`src/rtl/gen_step_sched.sv`:
```
// Generation scheduler: turns evolve ticks / manual steps into a row sweep of the
// update engine and commits each generation with a vblank-aligned buffer swap.
// Optional row watchdog: define GEN_SCHED_WDOG_EN.
module gen_step_sched #(
   parameter int ROWS  = 32,
   parameter int ROW_W = 5,
   parameter int GEN_W = 16
) (
   input  logic             clk,
   input  logic             rst,
   input  logic             mode,
   input  logic             envolve_v,
   input  logic             step_btn,
   input  logic             clear_req,
   input  logic             vblank,
   output logic             row_start,
   output logic             row_clr,
   output logic [ROW_W-1:0] row_idx,
   input  logic             row_done,
   output logic             swap_buf,
   output logic [GEN_W-1:0] gen_count,
   output logic             busy,
`ifdef GEN_SCHED_WDOG_EN
   output logic             wdog_err,
`endif
   output logic             pending
);

   typedef enum logic [1:0] {IDLE, ISSUE, WAIT, COMMIT} state_t;

   state_t           state, state_n;
   logic [ROW_W-1:0] row_cnt, row_cnt_n;
   logic [GEN_W-1:0] gen_n;
   logic             clr_flag, clr_n;
   logic             pend_trig, pend_trig_n;
   logic             pend_clr, pend_clr_n;
   logic             swap;
   logic             trig;

`ifdef GEN_SCHED_WDOG_EN
   logic [7:0]       wdog_cnt, wdog_cnt_n;
   logic             wdog_err_n;
`endif

   assign trig = mode ? envolve_v : step_btn;

   always_ff @(posedge clk) begin
      if (rst) begin
         state     <= IDLE;
         row_cnt   <= '0;
         clr_flag  <= 1'b0;
         pend_trig <= 1'b0;
         pend_clr  <= 1'b0;
         gen_count <= '0;
`ifdef GEN_SCHED_WDOG_EN
         wdog_cnt  <= '0;
         wdog_err  <= 1'b0;
`endif
      end else begin
         state     <= state_n;
         row_cnt   <= row_cnt_n;
         clr_flag  <= clr_n;
         pend_trig <= pend_trig_n;
         pend_clr  <= pend_clr_n;
         gen_count <= gen_n;
`ifdef GEN_SCHED_WDOG_EN
         wdog_cnt  <= wdog_cnt_n;
         wdog_err  <= wdog_err_n;
`endif
      end
   end

   always_comb begin
      state_n     = state;
      row_cnt_n   = row_cnt;
      clr_n       = clr_flag;
      pend_trig_n = pend_trig;
      pend_clr_n  = pend_clr;
      gen_n       = gen_count;
      swap        = 1'b0;
`ifdef GEN_SCHED_WDOG_EN
      wdog_cnt_n  = wdog_cnt;
      wdog_err_n  = wdog_err;
`endif

      // While busy, requests are only recorded; IDLE dispatch consumes them.
      if (state != IDLE) begin
         if (trig)      pend_trig_n = 1'b1;
         if (clear_req) pend_clr_n  = 1'b1;
      end

      case (state)
         IDLE: begin
            if (clear_req || pend_clr) begin
               state_n     = ISSUE;
               clr_n       = 1'b1;
               row_cnt_n   = '0;
               pend_clr_n  = 1'b0;
               pend_trig_n = trig;
            end else if (trig || pend_trig) begin
               state_n     = ISSUE;
               clr_n       = 1'b0;
               row_cnt_n   = '0;
               pend_trig_n = 1'b0;
            end
         end
         ISSUE: begin
            state_n = WAIT;
`ifdef GEN_SCHED_WDOG_EN
            wdog_cnt_n = '0;
`endif
         end
         WAIT: begin
            if (row_done) begin
               if (row_cnt == ROW_W'(ROWS - 1)) begin
                  state_n = COMMIT;
               end else begin
                  row_cnt_n = row_cnt + 1'b1;
                  state_n   = ISSUE;
               end
            end
`ifdef GEN_SCHED_WDOG_EN
            else begin
               wdog_cnt_n = wdog_cnt + 8'd1;
               // Stalled engine: abandon the sweep when the counter hits 255.
               if (wdog_cnt == 8'd254) begin
                  state_n     = IDLE;
                  row_cnt_n   = '0;
                  pend_trig_n = 1'b0;
                  wdog_err_n  = 1'b1;
               end
            end
`endif
         end
         COMMIT: begin
            if (vblank) begin
               swap      = 1'b1;
               state_n   = IDLE;
               row_cnt_n = '0;
               gen_n     = clr_flag ? '0 : gen_count + 1'b1;
`ifdef GEN_SCHED_WDOG_EN
               if (clr_flag) wdog_err_n = 1'b0;
`endif
            end
         end
         default: state_n = IDLE;
      endcase
   end

   assign row_start = (state == ISSUE);
   assign row_clr   = row_start & clr_flag;
   assign row_idx   = row_cnt;
   assign swap_buf  = swap & ~rst;
   assign busy      = (state != IDLE);
   assign pending   = pend_trig;

endmodule

```
`config.mk`:
```
export PLATFORM = asap7
export DESIGN_NAME = gen_step_sched
export DESIGN_NICKNAME = d
export VERILOG_FILES = /design/src/rtl/gen_step_sched.sv
export SDC_FILE = /design/constraint.sdc
export NUM_CORES = 1
export LEC_CHECK = 0
export BUFFER_PORTS_ARGS = -buffer_cell BUFx2_ASAP7_75t_R
export CORE_MARGIN = 2.5
export CORE_UTILIZATION = 35
export CORNER = BC
export DETAILED_ROUTE_END_ITERATION = 16
export SETUP_SLACK_MARGIN = 50.0
export SYNTH_ARGS = -nofsm -noshare
export SYNTH_HDL_FRONTEND = slang
export SYNTH_SLANG_ARGS = --single-unit
```
`constraint.sdc`:
```
# times in ps, capacitances in fF
create_clock -name clk -period 190 [get_ports clk]
set_clock_uncertainty 5 [all_clocks]
set_input_delay 38 -clock clk [delete_from_list [all_inputs] [get_ports clk]]
set_output_delay 38 -clock clk [all_outputs]
set_load 5 [all_outputs]
```
==> flow_summary.json, run 1 <==
{
  "pwr-share-comb": 0.416,
  "ant_nets": 0,
  "cts.sinks": 26,
  "clk_path_buf_depth": 2,
  "routedWlPerCell_um": 1.56,
  "pre_cts_ws_ps": -5.79,
  "diodes": 0,
  "htreeDepth": 1,
  "grt_max_degree": 16,
  "startpoint": "state[0]",
  "grt.total_usage": 0.0375,
  "grt_pass1_vias": 1734,
  "synth.most_common_cell": "INVx1",
  "startpoint_type": "flip-flop",
  "async_flop_share": 0,
  "p_leak_nw": 28.1,
  "synthTopCellsByCount": "INVx1, DFFHQNx1, OR3x1",
  "cpMostUsedCell": "BUFx6f",
  "fmax_mhz": 4820,
  "place.gp.congestion": 0.511,
  "crit_chain": "BUFx3, INVx3, BUFx6f, NAND2x2, BUFx6f, NOR2x2, BUFx6f",
  "hold_path_class": "primary input to flip-flop",
  "fillCellCount": 291,
  "relSlewSlack": 0.882,
  "syn_inst": 165,
  "crit_buf_inv": 5,
  "clock_power_share": 0.170,
  "slowest_stage": "DFFHQNx1",
  "final_nets": 276,
  "slowest_delay_ps": 45,
  "synth-compound-area-share": 0.149,
  "finalMaxSlewViolations": 0,
  "power.density_nw_per_um2": 16400,
  "setup_slack_ps": -17.3,
  "dr.pass1.iters": 2,
  "drive_gt1_frac": 0.599,
  "reg2reg_from": "state[0]",
  "vdd_drop_max_mv": 4.82,
  "gr-total-overflow": 0,
  "portBuffers": 33,
  "required_ps": 147,
  "core_um2": 55.1,
  "hold_buffers": 0,
  "wl_m3_um": 242,
  "vias": 1775,
  "synth_comb_area_leader": "simple AND/OR/NAND/NOR gates",
  "drt-initial-drc-count": 39,
  "worstMarginPinSlew_ps": 37.9,
  "finalPower_mw": 0.542,
  "clk_latency_ps": 38,
  "synth_xor_area_frac": 0.0321,
  "fin_crit_sh": 1.09,
  "synthTopCellsByArea": "DFFHQNx1, INVx1, OR3x1",
  "synthAdderAreaFrac": 0,
  "ys_warn_count": 1,
  "post-synth-top-area-cell": "DFFHQNx1",
  "max_cap_violations": 0,
  "clk_pin_slew_ps": 33,
  "ys.flop_type": "DFFHQNx1",
  "remaining_drc_errors": 0,
  "rows": 27,
  "layout_min_cycle_time_ps": 207,
  "rsz0062_at_grt": "true",
  "hold_viol": 0,
  "seqPwrFrac": 0.415,
  "yosys.area_share.simple": 0.342,
  "drt-total-wl_um": 502,
  "fp.dieH_um": 12.6,
  "critPathTopFamily": "buffers and inverters",
  "grt_pass1_wl_um": 807,
  "vias_per_cell": 5.53,
  "synth_top_area_frac": 0.371,
  "setup_viol": 13,
  "critPathKind": "flip-flop to output port",
  "min_from": "rst",
  "area_growth_syn_to_layout_pct": 62.3,
  "violations": "setup timing",
  "cp_max_fo": 2,
  "cts_tree": "done",
  "status": "finished with violations",
  "ys_seq_area_frac": 0.371,
  "cts_root_buf": "BUFx2",
  "avgSynthCellArea_um2": 0.124,
  "cp.arrival_ps": 164,
  "wl_m2_um": 196,
  "sw_frac_of_total": 0.334,
  "die_x_um": 12.6,
  "ioPinCount": 34,
  "netlist_area_um2": 20.4,
  "hpwl_um": 350,
  "dieArea_um2": 160,
  "wl_m4_um": 52,
  "internal_power_mw": 0.361,
  "switchingPower_mw": 0.181,
  "end_kind": "output port",
  "cts_buffers": 3,
  "synth_nets": 173,
  "ys_ff_latch": 26,
  "start_util": 0.371,
  "post_synth_num_cell_types": 34
}
-- metal layers --
metal / up-vias / GRT usage / share of wire
M5: 0 / 0.00776 / 0.022
M2: 919 / 0.0816 / 0.39
M6: 0 / 0 / 0
M1: 752 / - / -
M4: 20 / 0.0179 / 0.10
M7: - / 0 / 0
M3: 84 / 0.0744 / 0.48
-- worst min-delay path, cell delays in order --
cell	delay, ps
BUFx2	11
BUFx3	18
AOI211x1	9
-- per-stage QoR --
step	setup TNS [ps]	area (um^2)	utilization	cells	hold slack, ps
4_1_cts	-78.8	32.3	0.586	313	20.1
3_3_place_gp	-25.5	26.3	0.477	273	44.0
5_1_grt	-154	33.2	0.602	321	20.5
2_1_floorplan	-38.4	20.6	-	165	40.9
6_report	-88.2	33.2	0.602	321	20.9
3_5_place_dp	-33.9	26.3	0.477	273	44.3
-- placed cells by master (no fill, tap or decap), types with 6 or more instances in the layout --
master / synthesis / routed
NOR2x1: 10 / 8
INVx2: 0 / 14
OR3x1: 11 / 10
BUFx2: 2 / 10
INVx1: 31 / 13
BUFx3: 0 / 65
NAND2x1: 10 / 7
AND3x1: 10 / 10
DFFHQNx1: 26 / 26
OAI21x1: 6 / 6
BUFx6f: 4 / 28
AO21x1: 6 / 6
-- state kept, by name (all words and copies together), names as in the netlist --
name,count
gen_count,16
row_idx,5
state,2
clr_flag,1
pend_clr,1
pending,1
-- power groups by stage --
stage | Combinational (mW) | Clock [mW] | Sequential (mW)
6_report | 0.225 | 0.0920 | 0.225
5_1_grt | 0.234 | 0.0971 | 0.226
4_1_cts | 0.221 | 0.0931 | 0.225
3_5_place_dp | 0.168 | 0 | 0.232
3_3_place_gp | 0.168 | 0 | 0.232
2_1_floorplan | 0.125 | 0 | 0.234
-- cells by family (layout without fill, tap and decap cells) --
logic type                after synthesis  count (layout)
xor gates and xnor gates                4               4
DFF                                    26              26
AOI/OAI and AO/OA                      24              25
buffers and inverters                  38             139
and+or+nand+nor                        73              73
-- path summary, 6_finish.rpt --
check | end | slack (ps) | cells past startpoint
setup / recovery | row_clr | -17 | 7
hold / removal | state[0] | 21 | 3
setup reg to reg | row_idx[1] | -7 | 8
hold reg to reg | pending | 46 | 3
-- layout make-up --
type	count	area [um^2]	area share
Multi-Input combinational cell	102	11.3	0.341
Inverter	32	1.78	0.0536
Clock inverter	1	0.0729	0.00220
Tap cell	54	1.57	0.0475
Sequential cell	26	7.58	0.229
Timing Repair Buffer	103	10.6	0.320
Clock buffer	3	0.219	0.00659
-- what timing repair did --
item / in CTS / in global routing
setup endpoints to repair: 51 / 52
pin swaps: 23 / 15
cloned: 1 / 0
endpoints found under the hold margin: 0 / 0
setup buffers: 35 / 8
resized for setup: 100 / 4
(Power assumes the default switching activity.)
==> inputs of run 2 (changes only) <==
==> constraint.sdc (replaced) <==
# times in ps, capacitances in fF
create_clock -name clk -period 190 [get_ports clk]
set_clock_uncertainty 5 [all_clocks]
set_input_delay 9.5 -clock clk [delete_from_list [all_inputs] [get_ports clk]]
set_output_delay 9.5 -clock clk [all_outputs]
set_load 5 [all_outputs]
==> run 2 against run 1 <==
Setup slack improved by 12 ps; the run still ends with setup timing unresolved; largest power group unchanged; flip-flop and latch count is the same; via count decreased by 3.2%; critical path depth down 2; register-to-register slack improved by 2 ps; clock-buffer cell count unchanged; die area is the same.
==> flow_summary.json, run 2 (same netlist as run 1, synthesis figures left out) <==
{
  "status": "finished with violations",
  "violations": "setup timing",
  "fin_tns_setup_ps": -16.0,
  "p_leak_nw": 24.0,
  "cts_root_buf": "BUFx2",
  "clk_pin_slew_ps": 35,
  "most-common-layout-cells": "BUFx3, DFFHQNx1, BUFx2, INVx1, BUFx6f",
  "worstMarginPinSlew_ps": 35.5,
  "startpoint_type": "flip-flop",
  "power.density_nw_per_um2": 17700,
  "final_common_cell": "BUFx3",
  "layout_min_cycle_time_ps": 195,
  "vias": 1718,
  "final_nets": 257,
  "holdWs_ps": 0.730,
  "htreeDepth": 1,
  "hold_viol": 0,
  "fin_crit_sh": 1.03,
  "rsz0062_at_grt": "true",
  "ant_nets": 0,
  "diodes": 0,
  "vias_per_cell": 5.69,
  "cts_buffers": 3,
  "reg2reg_setup_slack_ps": -5,
  "drt-total-wl_um": 468,
  "finalPower_mw": 0.540,
  "dr.pass1.iters": 2,
  "setup_slack_ps": -5.12,
  "hold_path_class": "primary input to flip-flop",
  "seqPwrFrac": 0.416,
  "max_cap_violations": 0,
  "required_ps": 219,
  "end_kind": "flip-flop",
  "whs_endpoint": "pend_clr",
  "drive_gt1_frac": 0.532,
  "top_register": "gen_count",
  "internal_power_mw": 0.361,
  "min_from": "rst",
  "finalMaxSlewViolations": 0,
  "r2r-end": "gen_count[15]",
  "routedWlPerCell_um": 1.55,
  "critPathKind": "flip-flop to flip-flop",
  "cp.arrival_ps": 224,
  "sw_frac_of_total": 0.332,
  "ff2ff_path_depth": 5,
  "largest_reg_flops": 16,
  "place.gp.congestion": 0.494,
  "grt_pass1_vias": 1583,
  "grt_pass1_wl_um": 746,
  "switchingPower_mw": 0.179,
  "die_x_um": 12.6,
  "grt_max_degree": 16,
  "setup_viol": 4,
  "core_um2": 55.1,
  "area_growth_syn_to_layout_pct": 49.2,
  "drt-initial-drc-count": 26,
  "min_path_cells": 4,
  "cts_tree": "done",
  "dieArea_um2": 160,
  "rows": 27,
  "cts.sinks": 26,
  "clock_power_share": 0.169,
  "cp_max_fo": 5,
  "relSlewSlack": 0.889,
  "hpwl_um": 348,
  "utilization": 0.553,
  "remaining_drc_errors": 0,
  "clk_latency_ps": 38,
  "clk_path_buf_depth": 2,
  "grt.total_usage": 0.0350,
  "vdd_drop_max_mv": 4.80,
  "reg2reg_from": "state[1]",
  "gr-total-overflow": 0,
  "fp.dieH_um": 12.6,
  "portBuffers": 33,
  "fmax_mhz": 5130,
  "start_util": 0.371,
  "pwr-share-comb": 0.415,
  "ioPinCount": 34,
  "pre_cts_ws_ps": -7.98
}
## run 2: cell count changes in the layout (fill, tap and decap cells not counted), moves of 2 or more
cell    change
BUFx2      +12
BUFx3      -21
BUFx4f      -2
BUFx6f      -9
INVx1       +8
INVx2       -6
INVx3       -2
## run 2: power by group through the flow
stage          logic [mW]  registers, mW  clock network (mW)
2_1_floorplan       0.124          0.234                   0
3_3_place_gp        0.162          0.232                   0
3_5_place_dp        0.161          0.232                   0
4_1_cts             0.208          0.225              0.0923
5_1_grt             0.233          0.225              0.0976
6_report            0.224          0.225              0.0912
## run 2: layer usage
metal  vias to the layer above  wire length [um]  GRT usage
M1                         717                 -          -
M2                         897               188     0.0751
M3                          86               220     0.0673
M4                          18                50     0.0196
M5                           0                 8    0.00826
M6                           0                 0          0
M7                           -                 0          0
## run 2: worst max path at each step
stage / end / slack, ps / cells after the start / startpoint
2_1_floorplan: gen_count[14] / -10 / 7 / gen_count[3]
3_3_place_gp: gen_count[10] / -8 / 6 / gen_count[2]
3_5_place_dp: gen_count[10] / -8 / 6 / gen_count[0]
4_1_cts: gen_count[15] / -5 / 5 / gen_count[0]
5_1_grt: gen_count[12] / -11 / 6 / gen_count[2]
6_report: gen_count[15] / -5 / 5 / state[1]
## run 2: area by class of cell
| type | instances | area [um^2] |
|---|---|---|
| timing repair buffer | 83 | 8.12 |
| clock inverter | 1 | 0.0729 |
| tap | 54 | 1.57 |
| fill | 301 | 24.6 |
| inverter | 32 | 1.63 |
| sequential | 26 | 7.58 |
| multi-input combinational | 103 | 11.3 |
| clock buffer | 3 | 0.219 |
## run 2: critical path, cell delays in order (launching register included)
cell and delay (ps):
DFFHQNx1 46, OR2x6 22, OR5x1 43, OR5x1 39, XNOR2x2 22, AND2x2 14
## run 2: stage by stage
stage,area (um^2),std cells
global route,30.5,302
finish,30.5,302
global placement,26.0,270
detailed placement,26.0,270
floorplan,20.6,165
CTS,28.9,293
## run 2: timing repair
| item | in CTS | in global routing |
|---|---|---|
| endpoints found under the setup margin | 39 | 44 |
| hold buffers | 5 | 0 |
| pin swaps | 25 | 11 |
| hold endpoints to repair | 8 | 0 |
| setup buffers | 12 | 9 |
| cloned | 2 | 0 |
| gates resized for setup | 34 | 31 |
==> inputs of run 3 (changes only) <==
--- a/config.mk
+++ b/config.mk
@@ -7,9 +7,10 @@
 export LEC_CHECK = 0
 export BUFFER_PORTS_ARGS = -buffer_cell BUFx2_ASAP7_75t_R
 export CORE_MARGIN = 2.5
-export CORE_UTILIZATION = 35
+export CORE_UTILIZATION = 49
 export CORNER = BC
 export DETAILED_ROUTE_END_ITERATION = 16
+export PLACE_DENSITY = 0.77
 export SETUP_SLACK_MARGIN = 50.0
 export SYNTH_ARGS = -nofsm -noshare
 export SYNTH_HDL_FRONTEND = slang
==> run 3 against run 2 <==
First-iteration DRC count is 54% higher; cell count is 1.7% lower; non-clock buffer count is 3 higher; register-to-register slack hardly changed; the flow still finishes with violations (setup timing).
==> flow_summary.json, run 3 (same netlist as run 1, synthesis figures left out) <==
{
  "status": "finished with violations",
  "fmax_mhz": 5110,
  "cts_root_buf": "BUFx2",
  "use_m3": 0.103,
  "dr.pass1.iters": 2,
  "core_um2": 39.6,
  "fp.dieH_um": 11.5,
  "cpMostUsedCell": "OR5x1",
  "htreeDepth": 1,
  "start_util": 0.517,
  "place.gp.congestion": 0.491,
  "global_route.usage.m4": 0.0185,
  "ioPinCount": 34,
  "critPathKind": "flip-flop to flip-flop",
  "routedWlPerCell_um": 1.82,
  "final_cell_area_um2": 30.6,
  "end_kind": "flip-flop",
  "clock_power_share": 0.168,
  "fin_crit_sh": 1.03,
  "grt.total_usage": 0.0467,
  "instances_no_fill": 297,
  "p_leak_nw": 24.4,
  "clk_path_buf_depth": 2,
  "r2r-end": "gen_count[15]",
  "cts.sinks": 26,
  "use_m2": 0.0923,
  "ff2ff_path_depth": 5,
  "pre_cts_ws_ps": -5.82,
  "final_common_cell": "BUFx3",
  "drive_gt1_frac": 0.546,
  "portBuffers": 33,
  "reg2reg_setup_slack_ps": -6,
  "internal_power_mw": 0.366,
  "clk_pin_slew_ps": 34,
  "startpoint": "state[1]",
  "power.density_nw_per_um2": 18000,
  "hold_path_class": "primary input to flip-flop",
  "reg2reg_from": "state[1]",
  "top_register": "gen_count",
  "dieArea_um2": 131,
  "vias": 1848,
  "rsz0062_at_grt": "true",
  "cp.arrival_ps": 222,
  "hpwl_um": 368,
  "largest_reg_flops": 16,
  "slowest_delay_ps": 45,
  "dpl.cell_count": 261,
  "max_cap_violations": 0,
  "finalMaxSlewViolations": 0,
  "rows": 23,
  "multiInputGateArea_um2": 11.2,
  "postPlaceCellArea_um2": 25.6,
  "setup_viol": 9,
  "sw_frac_of_total": 0.335,
  "violations": "setup timing",
  "required_ps": 217,
  "fin_tns_setup_ps": -34.6,
  "grt_pass1_wl_um": 815,
  "crit_buf_inv": 0,
  "gr-total-overflow": 0,
  "grt_pass1_vias": 1697,
  "utilization": 0.773,
  "ant_nets": 0,
  "pwr-share-comb": 0.424,
  "min_path_cells": 5,
  "switchingPower_mw": 0.185,
  "vdd_drop_max_mv": 7.53,
  "crit_chain": "OR2x6, OR5x1, OR5x1, XNOR2x2, AND2x2",
  "hold_viol": 0,
  "remaining_drc_errors": 0,
  "layout_min_cycle_time_ps": 196,
  "critPathTopFamily": "simple AND/OR/NAND/NOR gates",
  "final-seq-area_um2": 7.58,
  "grt-busiest-layer": "M3",
  "vias_per_cell": 6.22,
  "cts_buffers": 3,
  "setup_slack_ps": -5.70,
  "final_nets": 260,
  "most-common-layout-cells": "BUFx3, DFFHQNx1, BUFx2, BUFx6f, INVx1",
  "clk_latency_ps": 39,
  "worst-path-stages": 5,
  "holdWs_ps": 2.08,
  "area_growth_syn_to_layout_pct": 49.6,
  "relSlewSlack": 0.859,
  "die_x_um": 11.5,
  "seqPwrFrac": 0.408,
  "startpoint_type": "flip-flop",
  "cts_tree": "done",
  "drt-total-wl_um": 542,
  "diodes": 0,
  "grt_max_degree": 16,
  "slowest_stage": "DFFHQNx1",
  "drt-initial-drc-count": 40,
  "finalPower_mw": 0.551,
  "worstMarginPinSlew_ps": 45.1,
  "cp_max_fo": 5,
  "fillCellCount": 187,
  "crit_end": "gen_count[15]"
}
==> run 3: cell types whose count changed in the layout (fill, tap and decap cells not counted), sizes merged <==
| cell | before | now |
|---|---|---|
| BUF | 86 | 89 |
==> run 3: final cells by class <==
class	instances	area share
Timing Repair Buffer	86	0.276
Sequential cell	26	0.248
Clock buffer	3	0.00715
Multi-Input combinational cell	103	0.367
Inverter	32	0.0553
Tap cell	46	0.0439
Clock inverter	1	0.00238
==> run 3: power groups by stage <==
| stage | clock network, mW | registers (mW) | logic [mW] |
|---|---|---|---|
| floorplan | 0 | 0.234 | 0.124 |
| global placement | 0 | 0.232 | 0.158 |
| detailed placement | 0 | 0.232 | 0.161 |
| CTS | 0.0917 | 0.225 | 0.218 |
| global route | 0.0970 | 0.225 | 0.240 |
| finish | 0.0925 | 0.225 | 0.234 |
==> run 3: per-layer routing <==
metal | part of all wire | vias to the layer above | routed length, um
M4 | 0.098 | 25 | 53
M3 | 0.53 | 123 | 285
M7 | 0 | - | 0
M1 | - | 722 | -
M5 | 0.020 | 0 | 11
M2 | 0.35 | 978 | 191
M6 | 0 | 0 | 0
==> run 3: worst register-to-register path: cells and delay by family, from the launching register on <==
family / cells / stage delay, ps
XOR/XNOR: 1 / 22
flip-flops: 1 / 45
AND/OR/NAND/NOR: 4 / 117
==> run 3: repair_timing <==
action                                  CTS  global route
endpoints found under the hold margin     8             0
hold buffers                              6             0
setup buffers                            16             8
gates resized for setup                  39            37
pin swaps                                 8            16
endpoints found under the setup margin   39            46
cloned                                    2             0
==> run 3: worst min path at each step <==
stage,from,end,slack [ps]
6_report,mode,pending,2
3_3_place_gp,rst,state[0],26
3_5_place_dp,rst,state[0],26
4_1_cts,mode,pending,2
2_1_floorplan,row_done,state[0],21
5_1_grt,mode,pending,4
